==> config.mk <==
export PLATFORM = asap7
export DESIGN_NAME = sdram_test_master
export DESIGN_NICKNAME = d
export VERILOG_FILES = /design/src/rtl/sdram_pkg.sv /design/src/rtl/sdram_timeout_counter.sv /design/src/rtl/sdram_test_master.sv
export SDC_FILE = /design/constraint.sdc
export NUM_CORES = 1
export LEC_CHECK = 0
export BUFFER_PORTS_ARGS = -buffer_cell BUFx2_ASAP7_75t_R
export CAP_MARGIN = 20
export CELL_PAD_IN_SITES_DETAIL_PLACEMENT = 0
export CELL_PAD_IN_SITES_GLOBAL_PLACEMENT = 1
export CORE_ASPECT_RATIO = 0.7
export CORE_UTILIZATION = 35
export CORNER = BC
export CTS_BUF_LIST = BUFx4_ASAP7_75t_R
export CTS_CLUSTER_SIZE = 10
export DETAILED_ROUTE_END_ITERATION = 10
export GPL_ROUTABILITY_DRIVEN = 1
export PLACE_DENSITY = 0.79
export SLEW_MARGIN = 20
export SYNTH_ARGS = -nofsm -noshare
export SYNTH_HDL_FRONTEND = slang
export SYNTH_SLANG_ARGS = --single-unit
==> constraint.sdc <==
# times in ps, capacitances in fF
create_clock -name clk -period 265 [get_ports clk]
set_clock_uncertainty 5 [all_clocks]
set_input_delay 53 -clock clk [delete_from_list [all_inputs] [get_ports clk]]
set_output_delay 53 -clock clk [all_outputs]
set_load 0.5 [all_outputs]
==> src/rtl/sdram_pkg.sv <==
// Shared widths, FSM state encoding and the test-pattern generator for the
// SDRAM test master.
package sdram_pkg;

   localparam int ADDR_W = 23;
   localparam int DATA_W = 32;
   localparam int MASK_W = 4;

   localparam logic [2:0] IDLE       = 3'd0;
   localparam logic [2:0] WAIT_READY = 3'd1;
   localparam logic [2:0] WR_REQ     = 3'd2;
   localparam logic [2:0] WR_WAIT    = 3'd3;
   localparam logic [2:0] RD_REQ     = 3'd4;
   localparam logic [2:0] RD_WAIT    = 3'd5;
   localparam logic [2:0] CHECK      = 3'd6;
   localparam logic [2:0] DONE       = 3'd7;

   function automatic logic [DATA_W-1:0] pattern(input logic [ADDR_W-1:0] a,
                                                 input logic [DATA_W-1:0] seed);
      return {9'b0, a} ^ seed;
   endfunction

endpackage

==> src/rtl/sdram_timeout_counter.sv <==
// Handshake watchdog: down-counter reloaded on clear, expires at terminal count
// while enabled.
module sdram_timeout_counter #(
   parameter int unsigned TIMEOUT_CYCLES = 4096
) (
   input  logic clk,
   input  logic reset,
   input  logic clear,
   input  logic enable,
   output logic expired
);

   localparam int CW = ($clog2(TIMEOUT_CYCLES + 1) < 1) ? 1 : $clog2(TIMEOUT_CYCLES + 1);

   logic [CW-1:0] count;

   always_ff @(posedge clk) begin
      if (reset || clear) begin
         count <= CW'(TIMEOUT_CYCLES);
      end else if (enable && count != '0) begin
         count <= count - CW'(1);
      end
   end

   assign expired = enable && !clear && (count == '0);

endmodule

==> src/rtl/sdram_test_master.sv <==
// Writes a seeded address pattern through the SoC-side SDRAM port, reads it back
// and reports mismatches, with a watchdog on every controller handshake.
module sdram_test_master
   import sdram_pkg::*;
#(
   parameter logic [ADDR_W-1:0] START_ADDR     = 23'd0,
   parameter int unsigned       WORD_COUNT     = 1024,
   parameter logic [DATA_W-1:0] SEED           = 32'hCCF0_F0F1,
   parameter int unsigned       TIMEOUT_CYCLES = 4096
) (
   input  logic              clk,
   input  logic              reset_port,
   input  logic              start_port,
   input  logic              soc_side_ready_port,
   input  logic              soc_side_busy_port,
   output logic [ADDR_W-1:0] soc_side_addr_port,
   output logic [DATA_W-1:0] soc_side_wr_data_port,
   output logic [MASK_W-1:0] soc_side_wr_mask_port,
   output logic              soc_side_wr_en_port,
   output logic              soc_side_rd_en_port,
   input  logic [DATA_W-1:0] soc_side_rd_data_port,
   output logic              done_port,
   output logic              pass_port,
   output logic              timeout_port,
   output logic [15:0]       error_count_port,
   output logic [ADDR_W-1:0] first_error_addr_port
);

   localparam logic [ADDR_W-1:0] LAST_IDX = ADDR_W'(WORD_COUNT - 1);

   logic [2:0]        state;
   logic [ADDR_W-1:0] addr;
   logic [ADDR_W-1:0] word_idx;
   logic [DATA_W-1:0] wr_data;
   logic [MASK_W-1:0] wr_mask;
   logic              wr_en;
   logic              rd_en;
   logic [DATA_W-1:0] rd_capture;
   logic              done;
   logic              pass;
   logic              timeout;
   logic [15:0]       error_count;
   logic [ADDR_W-1:0] first_error_addr;
   logic              tmr_clear;
   logic              waiting;
   logic              expired;
   logic              mismatch;

   assign waiting  = (state == WAIT_READY) || (state == WR_REQ) || (state == WR_WAIT) ||
                     (state == RD_REQ) || (state == RD_WAIT);
   assign mismatch = (rd_capture != pattern(addr, SEED));

   // Timer restarts on every state change, so each handshake edge gets its own budget.
   sdram_timeout_counter #(.TIMEOUT_CYCLES(TIMEOUT_CYCLES)) u_timeout (
      .clk     (clk),
      .reset   (reset_port),
      .clear   (tmr_clear),
      .enable  (waiting),
      .expired (expired)
   );

   always_ff @(posedge clk) begin
      if (reset_port) begin
         state            <= IDLE;
         addr             <= '0;
         word_idx         <= '0;
         wr_data          <= '0;
         wr_mask          <= '0;
         wr_en            <= 1'b0;
         rd_en            <= 1'b0;
         rd_capture       <= '0;
         done             <= 1'b0;
         pass             <= 1'b0;
         timeout          <= 1'b0;
         error_count      <= '0;
         first_error_addr <= '0;
         tmr_clear        <= 1'b1;
      end else begin
         tmr_clear <= 1'b0;
         if (expired) begin
            wr_en   <= 1'b0;
            rd_en   <= 1'b0;
            timeout <= 1'b1;
            pass    <= 1'b0;
            done    <= 1'b1;
            state   <= DONE;
         end else begin
            case (state)
               IDLE, DONE: if (start_port) begin
                  done             <= 1'b0;
                  pass             <= 1'b0;
                  timeout          <= 1'b0;
                  error_count      <= '0;
                  first_error_addr <= '0;
                  addr             <= START_ADDR;
                  word_idx         <= '0;
                  wr_mask          <= '1;
                  tmr_clear        <= 1'b1;
                  state            <= WAIT_READY;
               end
               WAIT_READY: if (soc_side_ready_port && !soc_side_busy_port) begin
                  wr_data   <= pattern(addr, SEED);
                  wr_en     <= 1'b1;
                  tmr_clear <= 1'b1;
                  state     <= WR_REQ;
               end
               WR_REQ: if (soc_side_busy_port) begin
                  wr_en     <= 1'b0;
                  tmr_clear <= 1'b1;
                  state     <= WR_WAIT;
               end
               WR_WAIT: if (!soc_side_busy_port) begin
                  tmr_clear <= 1'b1;
                  if (word_idx == LAST_IDX) begin
                     addr     <= START_ADDR;
                     word_idx <= '0;
                     rd_en    <= 1'b1;
                     state    <= RD_REQ;
                  end else begin
                     addr     <= addr + 1'b1;
                     word_idx <= word_idx + 1'b1;
                     wr_data  <= pattern(addr + 1'b1, SEED);
                     wr_en    <= 1'b1;
                     state    <= WR_REQ;
                  end
               end
               RD_REQ: if (soc_side_busy_port) begin
                  rd_en     <= 1'b0;
                  tmr_clear <= 1'b1;
                  state     <= RD_WAIT;
               end
               RD_WAIT: if (!soc_side_busy_port) begin
                  rd_capture <= soc_side_rd_data_port;
                  state      <= CHECK;
               end
               CHECK: begin
                  if (mismatch) begin
                     if (error_count == '0) first_error_addr <= addr;
                     if (error_count != 16'hFFFF) error_count <= error_count + 1'b1;
                  end
                  if (word_idx == LAST_IDX) begin
                     done  <= 1'b1;
                     pass  <= !mismatch && (error_count == '0);
                     state <= DONE;
                  end else begin
                     addr      <= addr + 1'b1;
                     word_idx  <= word_idx + 1'b1;
                     rd_en     <= 1'b1;
                     tmr_clear <= 1'b1;
                     state     <= RD_REQ;
                  end
               end
               default: state <= IDLE;
            endcase
         end
      end
   end

   assign soc_side_addr_port    = addr;
   assign soc_side_wr_data_port = wr_data;
   assign soc_side_wr_mask_port = wr_mask;
   assign soc_side_wr_en_port   = wr_en;
   assign soc_side_rd_en_port   = rd_en;
   assign done_port             = done;
   assign pass_port             = pass;
   assign timeout_port          = timeout;
   assign error_count_port      = error_count;
   assign first_error_addr_port = first_error_addr;

endmodule

==> results of run 1 <==
==> worst max-delay path, delay by kind of cell (launching register included) <==
kind                      cells  cell delay, ps
and+or+nand+nor               3              79
DFF                           1              48
buffers and inverters         1              22
xor gates and xnor gates      1              30
AOI/OAI and AO/OA             3              56
==> report_power, final <==
| group | internal, uW | switching (uW) | leakage (uW) |
|---|---|---|---|
| registers | 1030 | 28.5 | 0.0271 |
| logic | 461 | 486 | 0.0771 |
| clock network | 188 | 385 | 0.00225 |
| total | 1680 | 900 | 0.106 |
==> metrics by stage <==
| stage | worst slack [ps] | power, uW | TNS (ps) |
|---|---|---|---|
| after global placement | 5.89 | 2030 | 0 |
| final | 5.08 | 2580 | 0 |
| after detailed placement | 2.43 | 2040 | 0 |
| after floorplan | -1.85 | 1850 | -34.1 |
| after global routing | 0.363 | 2650 | 0 |
| after CTS | 2.95 | 2580 | 0 |
==> synth_stat cells, drive strengths merged (6+ instances only) <==
| cell | count | share of area |
|---|---|---|
| OR3 | 49 | 0.032 |
| OAI21 | 16 | 0.014 |
| NOR2 | 70 | 0.046 |
| AOI21 | 23 | 0.020 |
| XNOR2 | 34 | 0.041 |
| AND3 | 31 | 0.020 |
| AO32 | 13 | 0.011 |
| AND5 | 16 | 0.015 |
| AND4 | 50 | 0.039 |
| AO22 | 6 | 0.0059 |
| XOR2 | 7 | 0.0085 |
| BUF | 90 | 0.051 |
| OA211 | 60 | 0.053 |
| AOI211 | 7 | 0.0093 |
| OR4 | 42 | 0.032 |
| DFFHQN | 164 | 0.36 |
| NAND2 | 73 | 0.048 |
| OR5 | 10 | 0.0088 |
| OA21 | 16 | 0.012 |
| INV | 142 | 0.047 |
| OR2 | 26 | 0.017 |
| AND2 | 22 | 0.015 |
| AO21 | 104 | 0.069 |
==> state kept, by name, summed over array words and instances, names as in the netlist <==
name and cells:
done_port 1, error_count_port 16, first_error_addr_port 23, pass_port 1, rd_capture 32, soc_side_addr_port 23
soc_side_rd_en_port 1, soc_side_wr_data_port 24, soc_side_wr_en_port 1, soc_side_wr_mask_port 1, state 3, timeout_port 1
tmr_clear 1, u_timeout.count 13, word_idx 23
==> cell usage in the layout, fill, tap and decap left out, drive strengths merged, types with 26 or more instances in the layout <==
master | netlist | routed
OR4 | 42 | 42
OR2 | 26 | 26
NAND2 | 73 | 73
INV | 142 | 155
DFFHQN | 164 | 164
XNOR2 | 34 | 34
OR3 | 49 | 49
AO21 | 104 | 104
AND4 | 50 | 50
AND3 | 31 | 31
BUF | 90 | 261
NOR2 | 70 | 70
OA211 | 60 | 60
==> routing by layer <==
metal	share of wire	track usage	vias up	wire, um
M4	0.12	0.0378	89	423
M7	0	0	-	0
M6	0	0	0	0
M2	0.43	0.232	5676	1500
M1	-	-	4106	-
M3	0.43	0.151	755	1470
M5	0.019	0.0165	0	64
==> how the worst max path moves through the flow <==
stage,depth (start not counted),endpoint,slack [ps],from
global placement,7,soc_side_addr_port[8]$_SDFFE_PP0P_,6,word_idx[14]$_SDFFE_PP0P_
global route,7,error_count_port[3]$_SDFFE_PP0P_,0.4,error_count_port[4]$_SDFFE_PP0P_
finish,8,error_count_port[1]$_SDFFE_PP0P_,5,soc_side_addr_port[6]$_SDFFE_PP0P_
detailed placement,7,soc_side_addr_port[21]$_SDFFE_PP0P_,2,word_idx[14]$_SDFFE_PP0P_
CTS,7,soc_side_addr_port[8]$_SDFFE_PP0P_,3,word_idx[14]$_SDFFE_PP0P_
floorplan,11,rd_capture[17]$_SDFFE_PP0P_,-2,state[0]$_SDFFE_PP0P_
==> layout make-up <==
| cell class | count | area, sq um | area share |
|---|---|---|---|
| clock buffers | 17 | 1.74 | 0.0113 |
| flip-flops and latches | 164 | 47.9 | 0.313 |
| repair buffers | 244 | 20.3 | 0.133 |
| inverters | 142 | 6.23 | 0.0407 |
| well taps | 118 | 3.44 | 0.0225 |
| multi-input cells | 692 | 71.7 | 0.468 |
| tie cells | 4 | 0.175 | 0.00114 |
| clock inverters | 15 | 1.71 | 0.0111 |
==> kinds of logic after synthesis <==
family          synth area share
buf+inv                   0.0979
xor+xnor                  0.0499
flops                      0.361
other cells             0.000330
simple gates               0.283
compound gates             0.208
==> flow_summary.json, run 1 <==
{
  "status": "complete, no violations",
  "regToRegSetupSlack_ps": 5,
  "cpPeakStageDelay_ps": 48,
  "synth_cells": 1089,
  "final_cell_count_no_fill": 1396,
  "post-cts-setup-buffers": 0,
  "vias_per_cell": 7.61,
  "relSlewSlack": 0.570,
  "cp.required_ps": 307,
  "die_w_um": 25.2,
  "p_leak_uw": 0.106,
  "clock_latency_ps": 60,
  "r2r_start": "soc_side_addr_port[6]$_SDFFE_PP0P_",
  "slew_viol_final": 0,
  "min_delay_worst_endpoint": "rd_capture[30]$_SDFFE_PP0P_",
  "htree_levels": 4,
  "dp_hpwl_mm": 2.68,
  "cts_tree": "done",
  "fill_cells": 1824,
  "nets": 1302,
  "setup_violations": 0,
  "grt_pass1_wl_mm": 5.17,
  "ys_warn_count": 1,
  "max_slew.worst_pin.slew_ps": 137,
  "cts_root_buf": "BUFx4",
  "cts_resized": 0,
  "path_clk_slew_ps": 22,
  "cts_made_buffers": 17,
  "ant_nets": 0,
  "syn_area_sq_um": 132,
  "ys_types": 35,
  "hold_violations": 0,
  "max_freq_ghz": 3.85,
  "whs_path_depth": 2,
  "drv_cap": 0,
  "placed_area_sq_um": 150,
  "grtUsageTotal": 0.0887,
  "syn_to_final_growth_pct": 15.7,
  "initial_utilization": 0.359,
  "drc": 0,
  "synth_seq_cells": 164,
  "yosysSeqAreaShare": 0.361,
  "dr.pass1.iters": 4,
  "ios": 140,
  "grt_pass1_vias": 9174,
  "power.density_nw_per_um2": 16800,
  "path_class": "flop to flop",
  "crit_slowest_cell": "DFFHQNx1",
  "place_congestion": 0.594,
  "drive_gt1_frac": 0.351,
  "rsz0062_at_grt": "false",
  "r2r_end": "error_count_port[1]$_SDFFE_PP0P_",
  "ir_drop_uv": 4870,
  "hold_path.class": "input pin to flop",
  "io_buffers": 135,
  "dp_cells": 1364,
  "cts_sinks": 164,
  "worst_hold_startpoint": "soc_side_rd_data_port[30]",
  "holdBufCountCts": 0,
  "startpoint_type": "flop",
  "rows": 59,
  "crit_fanout": 20,
  "avgRoutedWirePerCell_um": 2.47,
  "overflow": 0,
  "worst_r2r_path_depth": 8,
  "grt_max_degree": 51,
  "diodes": 0,
  "synth-main-ff-cell": "DFFHQNx1",
  "wirelength_mm": 3.46,
  "vias": 10600,
  "post-route-min-period_ps": 260,
  "avgSynthCellArea_sq_um": 0.122,
  "crit_arrival_ps": 302,
  "die-area_sq_um": 461,
  "end_kind": "flop",
  "drt_iter0_markers": 316,
  "die_h_um": 18.3,
  "synth_async_sr_flop_share": 0,
  "fin_crit_sh": 0.981,
  "cts_buffer_depth": 2,
  "fin_util": 0.415,
  "holdWs_ps": 6.12,
  "cp_cell_sequence": "XNOR2x2 > OR4x1 > OR5x1 > NOR3x1 > AOI21x1 > BUFx6f > OA211x2 > OAI22x1",
  "core_sq_um": 369,
  "fin_area_sq_um": 153
}
No activity file was read; power rests on OpenSTA's default activity.
==> inputs of run 2 (changes only) <==
Settings changed: MAX_ROUTING_LAYER set to M5.
==> run 2 against run 1 <==
Critical path depth did not move. Critical path type unchanged. Die area stayed put. Register-to-register slack hardly changed. Routed wire length about the same. Clock power fell by 3%.
==> flow_summary.json, run 2 (same netlist as run 1, synthesis figures left out) <==
{
  "max_freq_ghz": 3.85,
  "finalSetupTns_ps": 0,
  "dr.pass1.iters": 4,
  "die_h_um": 18.3,
  "final_cell_count_no_fill": 1396,
  "die_w_um": 25.2,
  "crit_buf_inv": 2,
  "grt_max_degree": 48,
  "overflow": 0,
  "post-route-min-period_ps": 260,
  "clock_latency_ps": 59,
  "cts_buffer_depth": 2,
  "cp_common_cell": "OR5x1",
  "layout_common_cells": "DFFHQNx1, INVx1, BUFx2, AO21x1, BUFx3",
  "slew_viol_final": 0,
  "ios": 140,
  "drv_cap": 0,
  "initial_utilization": 0.359,
  "crit_fanout": 8,
  "cts_made_buffers": 17,
  "crit_arrival_ps": 304,
  "vias": 10600,
  "rsz0062_at_grt": "false",
  "grt_pass1_wl_mm": 5.26,
  "drive_gt1_frac": 0.351,
  "r2r_start": "soc_side_addr_port[1]$_SDFFE_PP0P_",
  "avgRoutedWirePerCell_um": 2.48,
  "cpPeakStageDelay_ps": 41,
  "cpLargestDelayFamily": "simple AND/OR/NAND/NOR gates",
  "hold_path.class": "input pin to flop",
  "whs_path_depth": 2,
  "die-area_sq_um": 461,
  "grtUsageTotal": 0.117,
  "status": "complete, no violations",
  "cts_resized": 0,
  "post-cts-setup-buffers": 0,
  "drt_iter0_markers": 318,
  "cts_tree": "done",
  "largest_reg_flops": 32,
  "dp_cells": 1365,
  "p_total_uw": 2560,
  "cp.required_ps": 309,
  "cts_sinks": 164,
  "crit_slowest_cell": "DFFHQNx1",
  "path_class": "flop to flop",
  "core_sq_um": 369,
  "cts_root_buf": "BUFx4",
  "layout_commonest_cell": "DFFHQNx1",
  "end_kind": "flop",
  "worst_r2r_path_depth": 8,
  "drc": 0,
  "regToRegSetupSlack_ps": 5,
  "grt_pass1_vias": 9478,
  "wirelength_mm": 3.46,
  "hold_violations": 0,
  "cp_cell_sequence": "BUFx6f > INVx1 > AO22x1 > OR5x1 > OR4x1 > OR3x1 > OR5x1 > NAND2x1",
  "setup_violations": 0,
  "top_register": "rd_capture",
  "startpoint_type": "flop",
  "power.density_nw_per_um2": 16800,
  "fin_crit_sh": 0.981,
  "worst_hold_startpoint": "soc_side_rd_data_port[27]",
  "path_clk_slew_ps": 21,
  "syn_to_final_growth_pct": 15.4,
  "max_slew.worst_pin.slew_ps": 88.2,
  "ir_drop_uv": 5120,
  "holdWs_ps": 6.94,
  "diodes": 0,
  "nets": 1303,
  "io_buffers": 135,
  "htree_levels": 4,
  "vias_per_cell": 7.61,
  "rows": 59,
  "r2r_end": "pass_port$_SDFFE_PP0P_",
  "dp_hpwl_mm": 2.70,
  "min_delay_worst_endpoint": "rd_capture[27]$_SDFFE_PP0P_",
  "p_leak_uw": 0.106,
  "ant_nets": 0,
  "fill_cells": 1832,
  "holdBufCountCts": 0,
  "relSlewSlack": 0.724,
  "place_congestion": 0.650,
  "fin_util": 0.414
}
-- run 2: changes by cell type in the layout (fill, tap and decap cells not counted) --
cell,change
INVx3,+4
INVx2,-3
INVx4,-3
BUFx4,+2
CKINVDCx5p33,-2
BUFx6f,+1
DFFHQNx1,+1
DFFHQNx2,-1
INVx5,+1
OR3x1,-1
OR3x2,+1
-- run 2: worst max path at each step --
stage                                            start                                  end  slack (ps)  cells past startpoint
floorplan                        state[0]$_SDFFE_PP0P_          rd_capture[17]$_SDFFE_PP0P_          -2                     11
global placement             word_idx[14]$_SDFFE_PP0P_  soc_side_addr_port[21]$_SDFFE_PP0P_           4                      7
detailed placement           word_idx[14]$_SDFFE_PP0P_  soc_side_addr_port[21]$_SDFFE_PP0P_           3                      7
CTS                          word_idx[14]$_SDFFE_PP0P_   soc_side_addr_port[8]$_SDFFE_PP0P_           3                      7
global route                     state[2]$_SDFFE_PP0P_          rd_capture[19]$_SDFFE_PP0P_           1                      8
finish              soc_side_addr_port[1]$_SDFFE_PP0P_               pass_port$_SDFFE_PP0P_           5                      8
-- run 2: metal layers --
layer  wire length [um]  up-vias  track usage
M5                   63        0       0.0175
M6                    0        0            -
M1                    -     4109            -
M7                    0        -            -
M2                 1550     5718        0.241
M3                 1500      712        0.159
M4                  340       90       0.0236
-- run 2: layout make-up --
class                   instances  area (sq um)  share of cell area
inverters                     142          6.23              0.0407
multi-input cells             692          71.7               0.469
clock inverters                12          1.02             0.00668
well taps                     118          3.44              0.0225
tie cells                       4         0.175             0.00115
clock buffers                  19          1.94              0.0127
repair buffers                245          20.5               0.134
flip-flops and latches        164          47.9               0.313
-- run 2: per-stage QoR --
stage | setup WS [ps] | instance area, sq um
final | 4.99 | 153
after global routing | 1.49 | 153
after CTS | 3.37 | 153
after detailed placement | 2.59 | 150
after global placement | 4.43 | 150
after floorplan | -1.85 | 133
-- run 2: report_power, final --
| group | switching [uW] | internal (uW) | total [uW] | leakage (uW) |
|---|---|---|---|---|
| registers | 29.1 | 1030 | 1060 | 0.0270 |
| logic | 485 | 461 | 946 | 0.0773 |
| clock network | 360 | 199 | 558 | 0.00220 |
==> inputs of run 3 (changes only) <==
Settings changed: PLACE_DENSITY 0.79 to unset, PLACE_DENSITY_LB_ADDON set to 0.2, SLEW_MARGIN 20 to 25.
==> run 3 against run 2 <==
Final cell count grew 0.86%. Maximum frequency shrank 0.90%. Design area grew 0.60%. Sequential power is essentially flat. Worst setup slack lost 2.4 ps. Flip-flop and latch count is the same. Critical path depth is the same. Non-clock buffer count grew 13. First-iteration DRC count shrank 19%.
==> flow_summary.json, run 3 (same netlist as run 1, synthesis figures left out) <==
{
  "status": "complete, no violations",
  "cp_cell_sequence": "AND4x1 > AND4x1 > AND5x2 > AND2x2 > NOR3x1 > BUFx6f > NAND2x1 > OA211x2",
  "drv_cap": 0,
  "cts_root_buf": "BUFx4",
  "core_sq_um": 369,
  "ant_nets": 0,
  "whs_path_depth": 2,
  "avgRoutedWirePerCell_um": 2.57,
  "layout_commonest_cell": "DFFHQNx1",
  "crit_arrival_ps": 307,
  "syn_to_final_growth_pct": 16.1,
  "dp_hpwl_mm": 2.80,
  "grt_pass1_wl_mm": 5.34,
  "rows": 59,
  "die_h_um": 18.3,
  "p_leak_uw": 0.107,
  "crit_slowest_cell": "DFFHQNx1",
  "diodes": 0,
  "grt_max_degree": 46,
  "cpLargestDelayFamily": "simple AND/OR/NAND/NOR gates",
  "dr.pass1.iters": 4,
  "cts_buffer_depth": 2,
  "p_total_uw": 2600,
  "die-area_sq_um": 461,
  "drive_gt1_frac": 0.356,
  "cts_sinks": 164,
  "cts_tree": "done",
  "max_freq_ghz": 3.81,
  "overflow": 0,
  "top_register": "rd_capture",
  "end_kind": "flop",
  "worst-path-stages": 8,
  "largest_reg_flops": 32,
  "slew_viol_final": 0,
  "wirelength_mm": 3.62,
  "cpPeakStageDelay_ps": 47,
  "fin_crit_sh": 0.990,
  "drt_iter0_markers": 256,
  "initial_utilization": 0.359,
  "cp.required_ps": 309,
  "place_congestion": 0.645,
  "startpoint_type": "flop",
  "holdWs_ps": 8.23,
  "power.density_nw_per_um2": 16900,
  "clock_latency_ps": 59,
  "path_clk_slew_ps": 19,
  "layout_common_cells": "DFFHQNx1, INVx1, BUFx2, BUFx3, AO21x1",
  "cp_common_cell": "AND4x1",
  "hold_violations": 0,
  "rsz0062_at_grt": "false",
  "post-route-min-period_ps": 262,
  "ir_drop_uv": 4970,
  "io_buffers": 135,
  "holdBufCountCts": 0,
  "crit_fanout": 21,
  "nets": 1316,
  "crit_buf_inv": 1,
  "cts_made_buffers": 17,
  "die_w_um": 25.2,
  "drc": 0,
  "ios": 140,
  "path_class": "flop to flop",
  "worst_r2r_path_depth": 8,
  "htree_levels": 4,
  "grt_pass1_vias": 9254,
  "vias_per_cell": 7.51,
  "setup_violations": 0,
  "max_slew.worst_pin.slew_ps": 100,
  "relSlewSlack": 0.687,
  "hold_path.class": "input pin to flop",
  "grtUsageTotal": 0.121,
  "vias": 10600
}
==> run 3: layer usage <==
layer	vias up	track usage	routed length (um)
M7	-	-	0
M6	0	-	0
M5	0	0.0197	72
M4	87	0.0273	270
M3	534	0.150	1460
M2	5824	0.262	1820
M1	4132	-	-
==> run 3: metrics by stage <==
stage | setup TNS (ps) | instances | setup slack (ps) | cell area (sq um) | utilization
5_1_grt | 0 | 1408 | 1.30 | 154 | 0.416
2_1_floorplan | -34.1 | 1092 | -1.85 | 133 | -
3_5_place_dp | 0 | 1377 | 7.05 | 151 | 0.409
3_3_place_gp | 0 | 1377 | 8.12 | 151 | 0.409
4_1_cts | 0 | 1407 | 9.13 | 154 | 0.416
6_report | 0 | 1408 | 2.62 | 154 | 0.416
==> run 3: worst reg2reg max path, delay by kind of cell, from the launching register on <==
family | cells | stage delay, ps
AND/OR/NAND/NOR | 6 | 157
flip-flops | 1 | 47
AO/OA/AOI/OAI | 1 | 21
buffers and inverters | 1 | 26
==> run 3: area by class of cell <==
type	instances	area, sq um
clock buffers	20	2.04
inverters	142	6.23
tie cells	4	0.175
multi-input cells	692	71.6
flip-flops and latches	164	47.9
fillers	1952	215
clock inverters	10	0.758
well taps	118	3.44
repair buffers	258	21.7
==> run 3: worst paths after layout <==
check,to,slack (ps),start
max,soc_side_wr_data_port[21]$_SDFFE_PP0P_,3,word_idx[20]$_SDFFE_PP0P_
min,rd_capture[16]$_SDFFE_PP0P_,8,soc_side_rd_data_port[16]
max reg2reg,soc_side_wr_data_port[21]$_SDFFE_PP0P_,3,word_idx[20]$_SDFFE_PP0P_
min reg2reg,soc_side_wr_data_port[11]$_SDFFE_PP0P_,36,soc_side_wr_data_port[11]$_SDFFE_PP0P_
==> run 3: power by group <==
part,switching (uW),internal (uW)
clock network,346,199
logic,503,490
registers,28.2,1030
total,878,1720
==> run 3: what timing repair did <==
action / CTS / global route
resized for setup: 0 / 1
setup buffers: 0 / 1
hold endpoints to repair: 0 / 0
setup endpoints to repair: 0 / 12
